### src/rtl/ucsbece154a_dmem_pkg.sv
// Shared types and constants for the data-memory responder.
// Latency: n/a (declarations only).
// Backpressure: n/a.
package ucsbece154a_dmem_pkg;

  localparam logic [31:0] DMEM_BASE_ADDR = 32'h1000_0000;
  localparam int          WORD_W         = 32;
  localparam int          BE_W           = 4;
  localparam int          CNT_W          = 4;

  typedef enum logic [1:0] {
    IDLE = 2'd0,
    WAIT = 2'd1,
    RESP = 2'd2
  } state_t;

endpackage

### src/rtl/ucsbece154a_dmem_array.sv
// Word array DATA with byte-enabled synchronous write and registered read.
// Latency: write and read both take effect on the clock edge they are enabled.
// Backpressure: none; ports: clk, wr_en/wr_be/wdata, rd_en/rdata, shared index.
module ucsbece154a_dmem_array
  import ucsbece154a_dmem_pkg::*;
#(
  parameter int DEPTH_WORDS = 64,
  localparam int AW = $clog2(DEPTH_WORDS)
) (
  input  logic              clk,
  input  logic              wr_en,
  input  logic [BE_W-1:0]   wr_be,
  input  logic [AW-1:0]     index,
  input  logic [WORD_W-1:0] wdata,
  input  logic              rd_en,
  output logic [WORD_W-1:0] rdata
);

  // Deliberately not reset: contents survive a responder reset.
  logic [WORD_W-1:0] DATA [DEPTH_WORDS];

  always_ff @(posedge clk) begin
    if (wr_en) begin
      for (int b = 0; b < BE_W; b++) begin
        if (wr_be[b]) DATA[index][8*b +: 8] <= wdata[8*b +: 8];
      end
    end
    if (rd_en) rdata <= DATA[index];
  end

endmodule

### src/rtl/ucsbece154a_dmem_responder.sv
// Data-bus memory responder: one load/store at a time with WAIT_CYCLES wait states.
// Latency: response valid WAIT_CYCLES+1 cycles after the acceptance cycle.
// Backpressure: holds RESP (data/err stable) until rsp_ready; req_ready low while busy.
// Ports: clk, reset (async active-low), req_valid/req_ready/req_we/req_addr/req_wdata/req_be,
//        rsp_valid/rsp_ready/rsp_rdata/rsp_err.
// Optional macro UCSBECE154A_DMEM_ERR_EN: flags out-of-range or misaligned accesses.
module ucsbece154a_dmem_responder
  import ucsbece154a_dmem_pkg::*;
#(
  parameter logic [31:0] BASE_ADDR   = DMEM_BASE_ADDR,
  parameter int          DEPTH_WORDS = 64,
  parameter int          WAIT_CYCLES = 2
) (
  input  logic              clk,
  input  logic              reset,
  input  logic              req_valid,
  output logic              req_ready,
  input  logic              req_we,
  input  logic [31:0]       req_addr,
  input  logic [WORD_W-1:0] req_wdata,
  input  logic [BE_W-1:0]   req_be,
  output logic              rsp_valid,
  input  logic              rsp_ready,
  output logic [WORD_W-1:0] rsp_rdata,
  output logic              rsp_err
);

  localparam int AW = $clog2(DEPTH_WORDS);

  state_t            state_q, state_d;
  logic [CNT_W-1:0]  cnt_q, cnt_d;
  logic              we_q;
  logic [31:0]       addr_q;
  logic [WORD_W-1:0] wdata_q;
  logic [BE_W-1:0]   be_q;
  logic              rd_ok_q;
  logic              err_q;
  logic              accept, commit;

  logic              cur_we;
  logic [31:0]       cur_addr;
  logic [WORD_W-1:0] cur_wdata;
  logic [BE_W-1:0]   cur_be;
  logic [31:0]       offset;
  logic [AW-1:0]     index;
  logic              cur_err;
  logic [WORD_W-1:0] arr_rdata;
  logic              unused_bits;

  // With zero wait states the commit happens on the acceptance edge, so the
  // request has to come straight from the inputs rather than the capture regs.
  assign cur_we    = (state_q == IDLE) ? req_we    : we_q;
  assign cur_addr  = (state_q == IDLE) ? req_addr  : addr_q;
  assign cur_wdata = (state_q == IDLE) ? req_wdata : wdata_q;
  assign cur_be    = (state_q == IDLE) ? req_be    : be_q;

  // 32-bit wrapping subtraction: addresses below BASE_ADDR become huge offsets.
  assign offset      = cur_addr - BASE_ADDR;
  assign index       = offset[AW+1:2];
  assign unused_bits = ^{offset[31:AW+2], offset[1:0]};

`ifdef UCSBECE154A_DMEM_ERR_EN
  localparam logic [31:0] SPAN = 32'(DEPTH_WORDS) << 2;
  assign cur_err = (offset >= SPAN) || (cur_addr[1:0] != 2'b00);
`else
  assign cur_err = 1'b0;
`endif

  always_comb begin
    state_d = state_q;
    cnt_d   = cnt_q;
    accept  = 1'b0;
    commit  = 1'b0;
    case (state_q)
      IDLE: begin
        // Gated by reset so a zero-wait request cannot write during reset.
        if (req_valid && reset) begin
          accept = 1'b1;
          if (WAIT_CYCLES == 0) begin
            state_d = RESP;
            commit  = 1'b1;
          end else begin
            state_d = WAIT;
            cnt_d   = CNT_W'(WAIT_CYCLES - 1);
          end
        end
      end
      WAIT: begin
        if (cnt_q == '0) begin
          state_d = RESP;
          commit  = 1'b1;
        end else begin
          cnt_d = cnt_q - 1'b1;
        end
      end
      RESP: begin
        if (rsp_ready) state_d = IDLE;
      end
      default: state_d = IDLE;
    endcase
  end

  always_ff @(posedge clk or negedge reset) begin
    if (!reset) begin
      state_q <= IDLE;
      cnt_q   <= '0;
      we_q    <= 1'b0;
      addr_q  <= '0;
      wdata_q <= '0;
      be_q    <= '0;
      rd_ok_q <= 1'b0;
      err_q   <= 1'b0;
    end else begin
      state_q <= state_d;
      cnt_q   <= cnt_d;
      if (accept) begin
        we_q    <= req_we;
        addr_q  <= req_addr;
        wdata_q <= req_wdata;
        be_q    <= req_be;
      end
      if (commit) begin
        rd_ok_q <= !cur_we && !cur_err;
        err_q   <= cur_err;
      end
    end
  end

  ucsbece154a_dmem_array #(
    .DEPTH_WORDS(DEPTH_WORDS)
  ) u_array (
    .clk   (clk),
    .wr_en (commit && cur_we && !cur_err),
    .wr_be (cur_be),
    .index (index),
    .wdata (cur_wdata),
    .rd_en (commit && !cur_we && !cur_err),
    .rdata (arr_rdata)
  );

  assign req_ready = reset && (state_q == IDLE);
  assign rsp_valid = (state_q == RESP);
  // The array read register is not reset; rd_ok_q forces 0 for stores, errors and reset.
  assign rsp_rdata = rd_ok_q ? arr_rdata : '0;
  assign rsp_err   = err_q;

endmodule
### config.mk
export PLATFORM = ihp-sg13g2
export DESIGN_NAME = ucsbece154a_dmem_responder
export DESIGN_NICKNAME = d
export VERILOG_FILES = /design/src/rtl/ucsbece154a_dmem_pkg.sv /design/src/rtl/ucsbece154a_dmem_array.sv /design/src/rtl/ucsbece154a_dmem_responder.sv
export SDC_FILE = /design/constraint.sdc
export NUM_CORES = 2
export LEC_CHECK = 0
export BUFFER_PORTS_ARGS = -buffer_cell sg13g2_buf_2
export CORE_ASPECT_RATIO = 1.1
export CORE_MARGIN = 22
export CORE_UTILIZATION = 40
export CTS_CLUSTER_DIAMETER = 80
export CTS_CLUSTER_SIZE = 5
export DETAILED_ROUTE_END_ITERATION = 10
export GPL_TIMING_DRIVEN = 0
export SLEW_MARGIN = 0
export SYNTH_ARGS = -nofsm -noshare
export SYNTH_HDL_FRONTEND = slang
export SYNTH_SLANG_ARGS = --single-unit
### constraint.sdc
create_clock -name clk -period 4.35 [get_ports clk]
set_input_delay 0.6525 -clock clk [delete_from_list [all_inputs] [get_ports clk]]
set_output_delay 0.6525 -clock clk [all_outputs]
set_load 0.01 [all_outputs]
==> results.md <==
- CTS built an H-tree with a depth of 6.
- The setup path with the least slack is of type flop to flop.
- The synthesized netlist contains 35 unique library cells.
- The largest driver fanout on the critical path is 8.
- The hold-fix buffer count after cts is 0.
- In this run the static leakage power is 16400 nW.
- The layout-stage area growth over the synthesis result is 24.7%.
- The fraction of the yosys area taken by sequential cells is 0.551.
- The floorplan step defined a die boundary enclosing 0.536 mm^2.
- The tree built by TritonCTS fans out to 2130 sinks.
- After detailed routing, the total wire length is 912000 um.
- The total of warnings raised by yosys is 1.
- After detailed routing, the number of remaining DRC violations is 0.
- The wire length on Metal4 is 187000 um.
- The worst hold path startpoint is u_array.DATA[48][17].
- For hold timing, the worst endpoint is u_array.DATA[48][17].
- The endpoint identified for the worst register-to-register timing path is u_array.rdata[9].
- The checks that failed: max-capacitance violations, max-fanout violations, negative setup slack.
- The final weighted congestion in routability-driven placement is 0.638.
- Of the available clock period, the critical path in the final layout requires 1.07.
- Leaving out fill and tap cells, the most frequent cell in the layout is dfrbpq_1.
- The chip height is 766 um.
- The detailed-routing wirelength on Metal2 is 306000 um.
- The root buffer cell is buf_16.
- The overall die width is 700 um.
- The run finished, with violations left.
- Along the worst hold path, the cell count comes to 2.
- The detailed-placement wirelength estimate is 711000 um.
- Once detail routing completed, the nets flagged for antenna violations numbered 0.
- After detailed routing, the Metal3 layer carries 369000 um of wire.
- The worst setup path is captured at a flop.
- The top-level I/O count is 108.
- The final worst-path setup slack is -0.319 ns.
- The setup-violating endpoint count in the final report is 69.
- The clock transition at the registers of the reported paths is 0.02 ns.
- Between clock sinks in the finished design, the worst skew comes to 0.0178 ns.
- Timing would allow up to 0.214 GHz.
- At the pin with the least slew margin, the transition time is 1.22 ns.
- The final core utilization is 0.502.
- Detailed routing inserted a total of 108000 vias.
- Summed over all layers, the global routing overflow is 0.
- The highest ir drop seen on vdd is 0.0156 V.
- Setup repair after global routing left no endpoint under its margin.
- The initial antenna violation count is 59.
- The remaining max-slew budget at the tightest pin is 0.515.
- The number of failing hold endpoints at the final stage is 0.
- The initial core utilization is 0.402.
- The first-pass GRT wire length is 1130000 um.
- Leaving out fill and tap cells, the most frequent cells in the layout are dfrbpq_1, tiehi, a21oi_1.
- Measured in cells, the most critical reg-to-reg path has a length of 16.
- The time the final worst path needs with I/O delays and setup is 4.67 ns.
- The max-fanout violation count is 16.
- The initial DRC count is 18900.
- Summed over all instances, the cell type with the most area after synthesis is dfrbpq_1.
- After technology mapping, the gate count stands at 10400.
- At the later pin of the worst-skew pair, clock insertion delay measures 0.51 ns.
- The top flip-flop cell by instance count after synthesis is dfrbpq_1.
- In this run the power density over the cells is 363 mW/mm^2.
- The arrival time of the worst setup path is 5.00 ns.
- The fraction of final layout cells with drive strength greater than 1 is 0.134.
- Across all register-to-register paths, the minimum setup slack is -0.32 ns.
- The share of synthesized area in the top cell type comes to 0.551.
- The total CTS buffers is 508.
- The data required time at the worst endpoint is 4.69 ns.
- The synthesized area per cell is 18.3 um^2.
- The final count of pins violating max slew is 0.
- The standard-cell row count is 190.
- Entering global routing, the biggest net connects 17 pins.
- Sorting the synthesized cells by area gives the leading types as dfrbpq_1, a21oi_1, nor2_1, mux2_1, buf_8.
- The number of max-cap violations is 2.
- The placeable core area is 0.471 mm^2.
- STA classifies the critical path startpoint as a flop.
- The quantity of I/O buffers inserted on ports is 76.
- The via count of the first global-routing pass is 92000.
- The all-layer global routing usage is 0.210.
- The worst hold margin is 0.281 ns.
- The maximum buffer depth of the clock tree is 4.
- After synthesis the netlist holds a flip-flop and latch count of 2130.
- The startpoint identified for the worst register-to-register timing path is addr_q[2].
- The flow inserted 0 tap cells.
- The net total in the final layout is 14000.
- After detailed routing, the average wire length per cell comes to 65.2 um.
- The worst hold path belongs to the class flop to flop.
- The average via count per standard cell is 7.70.
- TritonCTS built the clock tree.
- The first detailed-routing pass ran for 8 iterations.
- The cell area that synthesis handed to floorplanning was 0.189 mm^2.
-- worst max-delay path by stage --
stage / startpoint / endpoint / slack [ns]
after floorplan: req_addr[4] / u_array.rdata[22] / 2.30
after global placement: req_addr[3] / u_array.rdata[24] / 0.62
after detailed placement: state_q[0] / u_array.DATA[43][23] / -1.38
after CTS: state_q[0] / u_array.rdata[9] / 0.0002
after global routing: state_q[0] / u_array.rdata[2] / 0.01
final: addr_q[2] / u_array.rdata[9] / -0.32
-- registers in the layout, indices dropped and copies added, names as in the netlist --
name,count
cnt_q,4
rd_ok_q,1
we_q,1
be_q,4
u_array.DATA,2048
u_array.rdata,32
state_q,2
wdata_q,32
addr_q,6
-- through the flow --
step	setup WS, ns	cells	setup TNS, ns	instance area (um^2)	total power (W)
after detailed placement	-1.38	13400	-1009.15	212000	0.0583
after global placement	0.621	12500	0	205000	0.0544
final	-0.319	14000	-8.92	236000	0.0858
after CTS	0.000246	13900	0	236000	0.0832
after global routing	0.00982	14000	0	236000	0.0853
after floorplan	2.30	12400	0	205000	0.0414
-- worst max-delay path, stage by stage, from the launching register on --
cell and delay, ns:
dfrbpq_1 0.17, buf_4 0.09, buf_8 0.10, buf_1 0.30
mux2_1 0.20, buf_4 0.10, buf_16 0.09, buf_8 0.10
buf_1 0.66, buf_8 0.27, buf_1 0.54, nand3_1 0.21
nand4_1 0.15, o21ai_1 0.31, nand4_1 0.67, nor4_2 0.37
a21oi_1 0.13
-- metal layers --
metal	global-route usage	vias to the layer above	share of wire
Metal1	-	43100	-
Metal2	0.401	50400	0.34
Metal3	0.320	11800	0.40
Metal4	0.103	2550	0.20
Metal5	0.0291	-	0.056
-- cells by family (layout without fill, tap and decap cells) --
| kind of cell | after synthesis | in the layout | synth area share |
|---|---|---|---|
| AO/OA/AOI/OAI | 3124 | 3124 | 0.158 |
| buffers and inverters | 1252 | 2743 | 0.0988 |
| flip-flops | 2130 | 2130 | 0.551 |
| multiplexers | 534 | 534 | 0.0512 |
| other | 2 | 2149 | 0.0000766 |
| AND/OR/NAND/NOR | 3318 | 3318 | 0.141 |
-- timing repair --
| item | 4_1_cts | 5_1_grt |
|---|---|---|
| pin swaps | 8 | 6 |
| resized for setup | 77 | 21 |
| endpoints found under the setup margin | 1950 | 378 |
| setup buffers | 2 | 0 |
-- power by group --
part           switching, W  total [W]  internal (W)
Sequential          0.00125     0.0319        0.0307
Clock               0.00778     0.0254        0.0176
Combinational        0.0219     0.0284       0.00655
-- cell usage after synthesis, types with 19 or more instances --
master,instances
mux2_1,534
buf_8,328
a21oi_1,1601
buf_4,416
o21ai_1,771
nor3_1,132
nor2b_1,19
and3_1,27
a21o_1,50
nand4_1,157
dfrbpq_1,2130
a22oi_1,644
and2_1,136
nand3_1,345
and4_1,58
inv_1,21
buf_2,400
nand2b_1,40
nand2_1,792
a221oi_1,57
nor2_1,1573
buf_1,71
-- final cells by class --
type / instances / area, um^2
flip-flops and latches: 2130 / 104000
diodes: 68 / 370
repair buffers: 959 / 7340
clock inverters: 2 / 10.9
plain buffers: 1230 / 18600
fillers: 26200 / 235000
clock buffers: 530 / 24000
inverters: 22 / 122
multi-input cells: 6976 / 66400
tie cells: 2081 / 15100
(Power assumes the default switching activity.)
